<file path="config.mk">
export PLATFORM = ihp-sg13g2
export DESIGN_NAME = multi_port_register_file
export DESIGN_NICKNAME = d
export VERILOG_FILES = /design/src/rtl/multi_port_register_file.sv
export SDC_FILE = /design/constraint.sdc
export NUM_CORES = 1
export LEC_CHECK = 0
export ABC_AREA = 0
export BUFFER_PORTS_ARGS = -buffer_cell sg13g2_buf_2
export CORE_ASPECT_RATIO = 0.9
export CORE_MARGIN = 22
export CORE_UTILIZATION = 63
export CTS_BUF_LIST = sg13g2_buf_8
export DETAILED_ROUTE_END_ITERATION = 8
export GPL_ROUTABILITY_DRIVEN = 1
export PLACE_DENSITY = 0.88
export SLEW_MARGIN = 15
export SYNTH_ARGS = -nofsm -noshare
export SYNTH_HDL_FRONTEND = slang
export SYNTH_SLANG_ARGS = --single-unit
export TNS_END_PERCENT = 30
</file>
<file path="constraint.sdc">
create_clock -name clk -period 2.1 [get_ports clk]
set_input_delay 0.42 -clock clk [delete_from_list [all_inputs] [get_ports clk]]
set_output_delay 0.42 -clock clk [all_outputs]
set_load 0.01 [all_outputs]
</file>
<file path="src/rtl/multi_port_register_file.sv">
// Multi-port register file: one write port with byte-lane enables and two
// independent registered read ports. The storage array has no reset; a
// sequenced clear engine zeroes it one entry per cycle. The engine runs after
// reset and on request.
module multi_port_register_file #(
  parameter int DATA_W    = 16,
  parameter int ADDR_W    = 4,
  parameter int RD_BYPASS = 1
) (
  input  logic                clk,
  input  logic                reset,
  input  logic                clear_req,
  output logic                clear_busy,
  input  logic                we,
  input  logic [ADDR_W-1:0]   waddr,
  input  logic [DATA_W-1:0]   wdata,
  input  logic [DATA_W/8-1:0] wbe,
  input  logic                re_a,
  input  logic [ADDR_W-1:0]   raddr_a,
  output logic [DATA_W-1:0]   rdata_a,
  output logic                rvalid_a,
  input  logic                re_b,
  input  logic [ADDR_W-1:0]   raddr_b,
  output logic [DATA_W-1:0]   rdata_b,
  output logic                rvalid_b
);

  localparam int DEPTH  = 2 ** ADDR_W;
  localparam int NBYTES = DATA_W / 8;

  typedef enum logic {
    ST_IDLE,
    ST_CLEAR
  } state_t;

  state_t              r_state;
  logic [ADDR_W-1:0]   r_clr_ptr;
  logic [DATA_W-1:0]   r_mem [DEPTH];

  logic                w_wr_en;
  logic [DATA_W-1:0]   w_wr_merged;
  logic                w_hit_a;
  logic                w_hit_b;
  logic [DATA_W-1:0]   w_rd_word_a;
  logic [DATA_W-1:0]   w_rd_word_b;

  // Writes are accepted only while the clear engine is parked.
  assign w_wr_en = we && (r_state == ST_IDLE);

  // Merge the enabled write bytes over the currently stored word.
  // NOTE: the output gets a full default before the loop, so no latch can be
  // inferred for lanes whose enable is low.
  always_comb begin
    w_wr_merged = r_mem[waddr];
    for (int i = 0; i < NBYTES; i++) begin
      if (wbe[i]) begin
        w_wr_merged[8*i +: 8] = wdata[8*i +: 8];
      end
    end
  end

  // A read that collides with a same-cycle write sees the merged word when
  // bypass is built in. Otherwise it sees the pre-write contents.
  assign w_hit_a     = (RD_BYPASS != 0) && w_wr_en && (waddr == raddr_a);
  assign w_hit_b     = (RD_BYPASS != 0) && w_wr_en && (waddr == raddr_b);
  assign w_rd_word_a = w_hit_a ? w_wr_merged : r_mem[raddr_a];
  assign w_rd_word_b = w_hit_b ? w_wr_merged : r_mem[raddr_b];

  // Clear-engine FSM. The engine walks every entry exactly once. The walk
  // starts after reset and restarts from entry 0 if reset hits mid-walk.
  // NOTE: sequential state uses non-blocking assignments, so every always_ff
  // block sees the pre-edge values regardless of evaluation order.
  always_ff @(posedge clk or posedge reset) begin
    if (reset) begin
      r_state    <= ST_CLEAR;
      r_clr_ptr  <= '0;
      clear_busy <= 1'b1;
    end else begin
      case (r_state)
        ST_IDLE: begin
          if (clear_req) begin
            r_state    <= ST_CLEAR;
            r_clr_ptr  <= '0;
            clear_busy <= 1'b1;
          end
        end
        ST_CLEAR: begin
          r_clr_ptr <= r_clr_ptr + 1'b1;
          if (r_clr_ptr == ADDR_W'(DEPTH - 1)) begin
            r_state    <= ST_IDLE;
            clear_busy <= 1'b0;
          end
        end
        default: begin
          r_state    <= ST_CLEAR;
          r_clr_ptr  <= '0;
          clear_busy <= 1'b1;
        end
      endcase
    end
  end

  // Storage array: zeroed by the clear engine, otherwise written through the
  // byte-merged write port.
  // NOTE: the array deliberately has no reset branch. It maps onto plain
  // RAM/flop storage, and the clear engine provides its initial contents.
  always_ff @(posedge clk) begin
    if (r_state == ST_CLEAR) begin
      r_mem[r_clr_ptr] <= '0;
    end else if (w_wr_en) begin
      r_mem[waddr] <= w_wr_merged;
    end
  end

  // Registered read ports. Reads during a clear return zero. An idle port
  // holds its last data.
  always_ff @(posedge clk or posedge reset) begin
    if (reset) begin
      rdata_a  <= '0;
      rvalid_a <= 1'b0;
      rdata_b  <= '0;
      rvalid_b <= 1'b0;
    end else begin
      rvalid_a <= re_a;
      rvalid_b <= re_b;
      if (re_a) begin
        rdata_a <= (r_state == ST_CLEAR) ? '0 : w_rd_word_a;
      end
      if (re_b) begin
        rdata_b <= (r_state == ST_CLEAR) ? '0 : w_rd_word_b;
      end
    end
  end

endmodule
</file>
Yosys cells after proc, flatten, opt, wreduce, memory -nomap -nowiden --
Memories as Yosys holds them, arrays and structs flattened. Index checks and enable logic that the tools add are counted.
Cells by class: add/subtract/negate cells 1, equality and inequality tests 5, muxes and demuxes 22, bitwise operators 1, reduce and logical (&&, ||, !) cells 5
Operator list (number):
- 2-to-1 mux 16 bit | 5
- 2-to-1 mux 8 bit | 2
- OR reduction 16 bit | 1
- 2-to-1 mux 1 bit | 10
- == test 4 bit | 2
- 2-to-1 mux 4 bit | 2
- case mux 4 bit (2 select lines) | 1
- adder 4 x 1 -> 4 bit, second input constant | 1
- == test 4 bit, second input constant | 1
- case mux 1 bit (2 select lines) | 2
- logical AND 1 bit | 3
- != test 2 x 1 -> 1 bit, second input constant | 1
- != test 2 bit, second input constant | 1
- AND reduction 2 bit | 1
- inverter 1 bit | 1
Storage, ports and cells: register bits after elaboration 40, RAM bits 256, input bits 36, output and inout bits 35, word-level logic and storage cells 42, memories kept 1
Memories:
- r_mem | words 16, width 16, read ports 3, clocked after Yosys merged registers in 0, write ports 1, RTL line 38 | logic [DATA_W-1:0] r_mem [DEPTH];

Logic depth before layout (Yosys ltp) --
Gate-level depths: netlist (run 1).
depth after elaboration 7, mapped depth 10, mapped depth without buffers 5

Least setup slack after synthesis (run 1) --
OpenSTA, ideal clock, no wires.
path kind input -> register, start point input port waddr[3], end point memory r_mem[1][6], setup time 122 ps, arrival time 1444 ps, required time 1978 ps, slack 535 ps, stages 9, buffers on the path 4, cell sequence buf_16 > buf_16 > mux4_1 > mux4_1 > mux2_2 > and2_2 > buf_8 > buf_16 > mux2_1
Between the ends: word-level cells in the longest chain between the ends 3, elaborated cells on any way between the ends 4, those cells by class mux (3); memory (1)
Ends and longest elaborated chain:
- start: declaration | RTL line 15 | input logic [ADDR_W-1:0] waddr,
- memory (16 x 16 bit)
- 2-to-1 mux 8 bit | RTL line 56 | if (wbe[i]) begin
- 2-to-1 mux 16 bit (no source line)
- end: declaration | RTL line 38
Parallel ways exist; a longest one is shown, timed or not.

Final worst setup path (run 1) --
start point input port waddr[3], end point memory r_mem[13][10]
The elaborated chain is that of the path after synthesis.

==> results of run 1 <==
-- cells by family after synthesis --
kind of cell              count (synthesis)  synth area share
buffers and inverters                   185            0.0889
and+or+nand+nor                         391             0.105
DFF                                     296             0.415
AOI/OAI and AO/OA                        88            0.0294
xor gates and xnor gates                  9           0.00374
other                                     1          0.000208
muxes                                   491             0.358
-- worst max-delay path: stages --
cell and delay, ns:
buf_2 0.10, buf_2 0.19, buf_1 0.21, mux4_1 0.28
mux4_1 0.21, a21oi_2 0.11, nor2_2 0.07, buf_1 0.17
mux2_1 0.15
-- layout by cell type (no fill, tap or decap), types with 2 or more instances in the layout --
cell,n
mux2_1,309
dfrbpq_1,296
tiehi,256
mux4_1,181
buf_1,147
buf_2,129
buf_8,66
nand3_1,65
nand2b_1,49
nand2_1,45
nor2_1,39
nor2_2,33
o21ai_1,32
nor2b_1,30
nor3_1,29
or2_1,23
nand4_1,22
or3_1,21
a21oi_2,19
and2_1,18
a221oi_1,14
inv_1,12
a22oi_1,12
buf_4,9
xor2_1,8
a21o_1,6
or4_1,5
a21oi_1,4
nor2b_2,3
nor3_2,2
nand2_2,2
nand3b_1,2
-- layout make-up --
cell class / instances / area, um2
Inverter: 14 / 83.5
Multi-Input combinational cell: 979 / 17300
Fill cell: 2285 / 16700
Tie cell: 256 / 1860
Timing Repair Buffer: 302 / 2770
Clock buffer: 49 / 1160
Sequential cell: 296 / 14500
-- sequential cells by signal (all words and copies together) (netlist names) --
name / cells
r_mem: 256
clear_busy: 1
rvalid_a: 1
rvalid_b: 1
r_clr_ptr: 4
r_state: 1
rdata_a: 16
rdata_b: 16
-- power breakdown --
part | total, mW | switching [mW] | internal [mW]
sequential | 8.70 | 0.370 | 8.33
clock | 3.15 | 1.43 | 1.72
combinational | 3.27 | 1.51 | 1.76
total | 15.1 | 3.31 | 11.8
-- per-stage QoR --
stage	util	std cells	area, um2
2_1_floorplan	-	1716	36800
3_3_place_gp	0.672	1847	36500
3_5_place_dp	0.672	1847	36500
4_1_cts	0.693	1896	37700
5_1_grt	0.693	1896	37700
6_report	0.693	1896	37700
-- per-layer routing --
layer	GRT usage	vias up
Metal5	0.000791	-
Metal4	0.00890	31
Metal3	0.211	864
Metal2	0.306	6662
Metal1	-	6501
-- worst paths after layout --
check                                          end  depth (start not counted)                   start
hold / removal                  rvalid_a$_DFF_PP0_                          1                    re_a
setup / recovery           r_mem[13][10]$_DFFE_PP_                          9                waddr[3]
hold reg to reg             r_mem[12][1]$_DFFE_PP_                          1  r_mem[12][1]$_DFFE_PP_
setup reg to reg           rdata_a[12]$_DFFE_PP0P_                          7       r_state$_DFF_PP1_
max in group asynchronous   rdata_b[4]$_DFFE_PP0P_                          4                   reset
min in group asynchronous  rdata_a[14]$_DFFE_PP0P_                          2                   reset
==> flow_summary.toml, run 1 <==
[grt]
antenna_found_initial = 0
grt_first_pass_wirelength_um = 114000
grt_use_total = 0.129
grt_pass1_vias = 13800
grt_overflow = 0
grt_start_max_net_pins = 9

[clock_network]
cts_inserted_buffers = 46
cts_tree = "built"
clock-root-buffer = "buf_8"
h-tree-depth = 3
post_cts.repair.setup_buffers = 0
clk_latency_ns = 0.30
clock_path_buffers = 3
clk_pin_slew_ns = 0.03
clkSinkCount = 296
hold_buffers = 0
cts.repair.resized = 0

[floorplanning]
dieArea_um2 = 78200
die-height_um = 267
die_w_um = 292
rows = 58
design.core.area_um2 = 54400
ios = 71
initial_utilization = 0.642
tap_cells = 0

[job]
cap_violations = 0

[timing]
finClkSkew_ns = 0.0118
fin_ws_ns = 0.371
maxSlewViolCount = 0
setup_tns_ns = 0
fin_crit_sh = 0.823
grt_setup_unrepaired = "no"
setup_viol = 0
report.final.hold_viol_count = 0
maxSlewHeadroom = 0.799
fmax_mhz = 578
drv_fanout = 0
fin_crit_ns = 1.73
whs_ns = 0.256
tightestPinTransition_ns = 0.504

[synth]
syn-instance-count = 1461
ys.flop_type = "dfrbpq_1"
ys_warn_count = 1
synth_top_area_share = 0.415
avgSynthCellArea_um2 = 23.9
synthTopCellsByCount = "mux2_1 (309), dfrbpq_1 (296), mux4_1 (181), buf_4 (66), nand3_1 (65)"
synthTopCellsByArea = "dfrbpq_1 (41%), mux4_1 (20%), mux2_1 (16%), buf_8 (3.0%), buf_4 (2.7%)"
ys_types = 41
synth.most_common_cell = "mux2_1"
seq_area_frac_synth = 0.415
netlist_area_um2 = 34900
yosysTopAreaCell = "dfrbpq_1"
ys_ff_latch = 296

[pwr]
power.leakage_nw = 1290
total_power_mw = 15.1
ir_drop_mv = 7.91
power_density_nw_per_um2 = 401

[drt]
metal2_length_um = 36800
routedWlPerCell_um = 41.6
postRouteAntennaNets = 0
drt-total-wl_um = 78900
drc = 0
top_layer_used = "Metal5"
metal3WireLength_um = 35800
drtPass1Iterations = 5
vias = 14100
drt-vias-per-instance = 7.41
wl_metal4_um = 5960
drtIter0Drc = 1334

[layout]
drive_gt1_frac = 0.142
syn_to_final_growth_pct = 7.88
antenna_cells = 0
nets = 1931

[setup_path]
r2r_slack_ns = 0.43
crit_type = "input pin to register"
required_ns = 2.27
worst_setup_path_start_kind = "input pin"
crit_path_max_fanout = 8
endpoint_kind = "register"
cp.arrival_ns = 1.90

[placed_design]
preCtsSetupSlack_ns = 0.106
io_buffers = 70
dpl.hpwl_um = 60300
place.gp.congestion = 0.526

[worst_hold_path]
worstHoldPathType = "input pin to register"

[run_status]
status = "finished clean"
Power figures use the tool's default switching activity.
==> run 2, diff against run 1 <==
clock period = 1.7 ns   (was 2.1 ns; I/O delays follow)
==> run 2 against run 1 <==
  * Die area unchanged
  * Cell count is 1.5% higher
  * Sequential power grew 23%
  * Wire length increased by 2.1%
  * Sequential cell count is the same
  * Sequential share of layout area down 1.2 points
==> flow_summary.toml, run 2 (same netlist as run 1, synthesis figures left out) <==
[drt]
routedWlPerCell_um = 41.9
drtIter0Drc = 1159
drt-total-wl_um = 80600
drtPass1Iterations = 5
drc = 0
drt-vias-per-instance = 7.32
vias = 14100
postRouteAntennaNets = 0

[layout]
largest_register = "r_mem"
final_util = 0.714
regArea_um2 = 14500
layout.cells.most_common_list = "mux2_1 (309), dfrbpq_1 (296), tiehi (256)"
final_common_cell = "mux2_1"
antenna_cells = 0
drive_gt1_frac = 0.176
largest_register_ffs = 256
nets = 1959
largestRegisters = "r_mem: 256 flops, rdata_a: 16 flops, rdata_b: 16 flops"
fillCellCount = 2185
syn_to_final_growth_pct = 11.2
multi_input_comb_area_um2 = 17300

[grt]
antenna_found_initial = 0
grt_start_max_net_pins = 9
grt_pass1_vias = 14100
grt_first_pass_wirelength_um = 117000
grt_use_total = 0.132
grt_overflow = 0

[timing]
setup_viol = 0
fmax_mhz = 647
drv_fanout = 0
finClkSkew_ns = 0.0121
maxSlewHeadroom = 0.870
fin_crit_ns = 1.55
tightestPinTransition_ns = 0.327
whs_ns = 0.229
report.final.hold_viol_count = 0
maxSlewViolCount = 0
fin_crit_sh = 0.910
grt_setup_unrepaired = "no"

[setup_path]
crit_type = "register to register"
endpoint_kind = "register"
worst_setup_path_start_kind = "register"
cp.arrival_ns = 1.72
required_ns = 1.88
crit_path_max_fanout = 8

[floorplanning]
ios = 71
initial_utilization = 0.642
rows = 58
design.core.area_um2 = 54400
tap_cells = 0
dieArea_um2 = 78200
die-height_um = 267
die_w_um = 292

[placed_design]
dpl.hpwl_um = 61000
place.gp.congestion = 0.520
io_buffers = 70

[pwr]
total_power_mw = 19.0
ir_drop_mv = 12.0
power_density_nw_per_um2 = 489
power.leakage_nw = 1260

[job]
cap_violations = 0

[clock_network]
clkSinkCount = 296
clk_latency_ns = 0.30
clock-root-buffer = "buf_8"
clock_path_buffers = 3
cts_inserted_buffers = 46
clk_pin_slew_ns = 0.04
h-tree-depth = 3
hold_buffers = 0
post_cts.repair.setup_buffers = 0
cts.repair.resized = 0
cts_tree = "built"

[worst_hold_path]
worstHoldPathType = "input pin to register"

[run_status]
status = "finished clean"
run 2: cell count changes in the layout (fill, tap and decap cells not counted), sizes merged:
cell	change
buf	+28
run 2: per-layer routing:
layer   vias to the layer above  routed length (um)  track usage
Metal1                     6576                   -            -
Metal2                     6739               38300        0.313
Metal3                      768               36600        0.215
Metal4                        8                5710       0.0129
Metal5                        -                  53            0
run 2: area by class of cell:
| cell class | instances | share of cell area |
|---|---|---|
| Sequential cell | 296 | 0.373 |
| Clock buffer | 49 | 0.0297 |
| Inverter | 14 | 0.00215 |
| Tie cell | 256 | 0.0478 |
| Multi-Input combinational cell | 979 | 0.446 |
| Timing Repair Buffer | 330 | 0.101 |
run 2: worst max-delay path, cell delays in order, from the launching register on:
cell and delay (ns):
dfrbpq_1 0.24, and2_1 0.20, nor3_1 0.21, nor2_2 0.12, nor2_1 0.21, buf_8 0.17
buf_8 0.11, mux2_1 0.16
run 2: power by group:
group          total, mW  switching (mW)  internal [mW]
registers           10.7           0.466           10.3
logic               4.30            1.92           2.38
clock network       3.95            1.83           2.13
run 2: final timing paths:
| path | from | end | slack (ns) | cells after the start |
|---|---|---|---|---|
| setup / recovery | r_state$_DFF_PP1_ | r_mem[2][14]$_DFFE_PP_ | 0.15 | 7 |
| max in group asynchronous | reset | rdata_a[0]$_DFFE_PP0P_ | 0.84 | 4 |
| hold / removal | re_a | rvalid_a$_DFF_PP0_ | 0.23 | 1 |
| setup reg to reg | r_state$_DFF_PP1_ | r_mem[2][14]$_DFFE_PP_ | 0.15 | 7 |
| min in group asynchronous | reset | rdata_a[9]$_DFFE_PP0P_ | 0.50 | 2 |
| hold reg to reg | r_mem[12][2]$_DFFE_PP_ | r_mem[12][2]$_DFFE_PP_ | 0.35 | 1 |
run 2: per-stage QoR:
stage	setup slack [ns]	cells	area [um2]	setup TNS, ns
2_1_floorplan	0.215	1716	36800	0
3_3_place_gp	-0.00982	1875	37700	-0.0253
3_5_place_dp	-0.0405	1875	37700	-0.231
4_1_cts	0.193	1924	38900	0
5_1_grt	0.0853	1924	38900	0
6_report	0.154	1924	38900	0
==> run 3, diff against run 2 <==
RECOVER_POWER = 25   (was not set)
==> run 3 against run 2 <==
  * Combinational power about the same
  * Clock skew up 0.0012 ns
  * Critical endpoint unchanged
  * Hold slack better by 0.042 ns
==> flow_summary.toml, run 3 (same netlist as run 1, synthesis figures left out) <==
[floorplanning]
die-height_um = 267
die_w_um = 292
tap_cells = 0
dieArea_um2 = 78200
initial_utilization = 0.642
design.core.area_um2 = 54400
rows = 58
ios = 71

[drt]
drt-vias-per-instance = 7.34
routedWlPerCell_um = 41.9
vias = 14100
metal2_length_um = 38100
metal3WireLength_um = 36600
drc = 0
postRouteAntennaNets = 0
drtIter0Drc = 1173
wl_metal4_um = 5720
drt-total-wl_um = 80700
drtPass1Iterations = 5

[clock_network]
clkSinkCount = 296
hold_buffers = 0
clk_latency_ns = 0.30
clk_pin_slew_ns = 0.04
clock_path_buffers = 3
clock-root-buffer = "buf_8"
cts_tree = "built"
cts_inserted_buffers = 46
cts.repair.resized = 0
post_cts.repair.setup_buffers = 0
h-tree-depth = 3

[placed_design]
preCtsSetupSlack_ns = -0.0405
placed_cell_area_um2 = 37700
io_buffers = 70
dpl.hpwl_um = 61000
place.gp.congestion = 0.520

[setup_path]
critPathLaunch = "r_state$_DFF_PP1_"
rr_startpoint = "r_state$_DFF_PP1_"
cp.arrival_ns = 1.72
required_ns = 1.88
crit_type = "register to register"
crit_path_max_fanout = 8
endpoint_kind = "register"
worst_setup_path_start_kind = "register"

[timing]
report.final.hold_viol_count = 0
grt_setup_unrepaired = "no"
fin_crit_ns = 1.54
setup_viol = 0
fin_ws_ns = 0.159
tightestPinTransition_ns = 0.383
whs_ns = 0.271
fmax_mhz = 649
drv_fanout = 0
maxSlewViolCount = 0
fin_crit_sh = 0.907
finClkSkew_ns = 0.0133
maxSlewHeadroom = 0.847

[layout]
drive_gt1_frac = 0.152
largest_register = "r_mem"
layout.cells.most_common_list = "mux2_1 (309), dfrbpq_1 (296), tiehi (256)"
antenna_cells = 0
final_util = 0.712
largestRegisters = "r_mem: 256 flops, rdata_a: 16 flops, rdata_b: 16 flops"
syn_to_final_growth_pct = 10.8
final_area_um2 = 38700
final_common_cell = "mux2_1"
largest_register_ffs = 256
nets = 1959

[pwr]
ir_drop_mv = 6.74
power_density_nw_per_um2 = 490
total_power_mw = 19.0
p_clk_frac = 0.208
power.internal_mw = 14.8
switching_share = 0.222
power.leakage_nw = 1260
switchingPower_mw = 4.21
pwr-share-seq = 0.567
combPwrFrac = 0.225

[grt]
grt_pass1_vias = 14100
antenna_found_initial = 0
grt_first_pass_wirelength_um = 117000
grt_start_max_net_pins = 9
grt_use_total = 0.132
grt_overflow = 0

[worst_hold_path]
min_from = "clear_req"
worstHoldPathType = "input pin to register"

[run_status]
status = "finished clean"

[job]
cap_violations = 0
[run 3: through the flow]
step                TNS (ns)  cells
finish                     0   1924
global route               0   1924
CTS                        0   1924
detailed placement    -0.231   1875
global placement     -0.0253   1875
floorplan                  0   1716
[run 3: worst paths after layout]
path | to | slack [ns] | cells after the start
setup / recovery | r_mem[2][14]$_DFFE_PP_ | 0.16 | 7
hold / removal | r_clr_ptr[3]$_DFFE_PP0P_ | 0.27 | 3
setup reg to reg | r_mem[2][14]$_DFFE_PP_ | 0.16 | 7
hold reg to reg | r_mem[6][5]$_DFFE_PP_ | 0.35 | 1
max in group asynchronous | rdata_a[0]$_DFFE_PP0P_ | 0.77 | 4
min in group asynchronous | rdata_a[9]$_DFFE_PP0P_ | 0.48 | 2
[run 3: critical path, cell delays in order, from the launching register on]
cell and delay [ns]:
dfrbpq_1 0.24, and2_1 0.20, nor3_1 0.21, nor2_2 0.12, nor2_1 0.21, buf_8 0.17
buf_8 0.11, mux2_1 0.16
[run 3: routing by layer]
metal	up-vias	part of all wire	track usage
Metal1	6574	-	-
Metal5	-	0.0018	0
Metal2	6787	0.47	0.313
Metal4	13	0.071	0.0129
Metal3	755	0.45	0.215
[run 3: power groups by stage]
stage | Sequential, mW | Combinational [mW] | Clock [mW]
final | 10.7 | 4.27 | 3.95
after detailed placement | 10.8 | 4.20 | 0
after global routing | 10.8 | 4.44 | 4.14
after global placement | 10.8 | 4.12 | 0
after floorplan | 10.6 | 3.31 | 0
after CTS | 10.7 | 4.22 | 3.90
[run 3: final cells by class]
type / instances / area (um2)
Fill cell: 2203 / 15700
Sequential cell: 296 / 14500
Clock buffer: 49 / 1160
Tie cell: 256 / 1860
Inverter: 14 / 83.5
Timing Repair Buffer: 330 / 3820
Multi-Input combinational cell: 979 / 17300
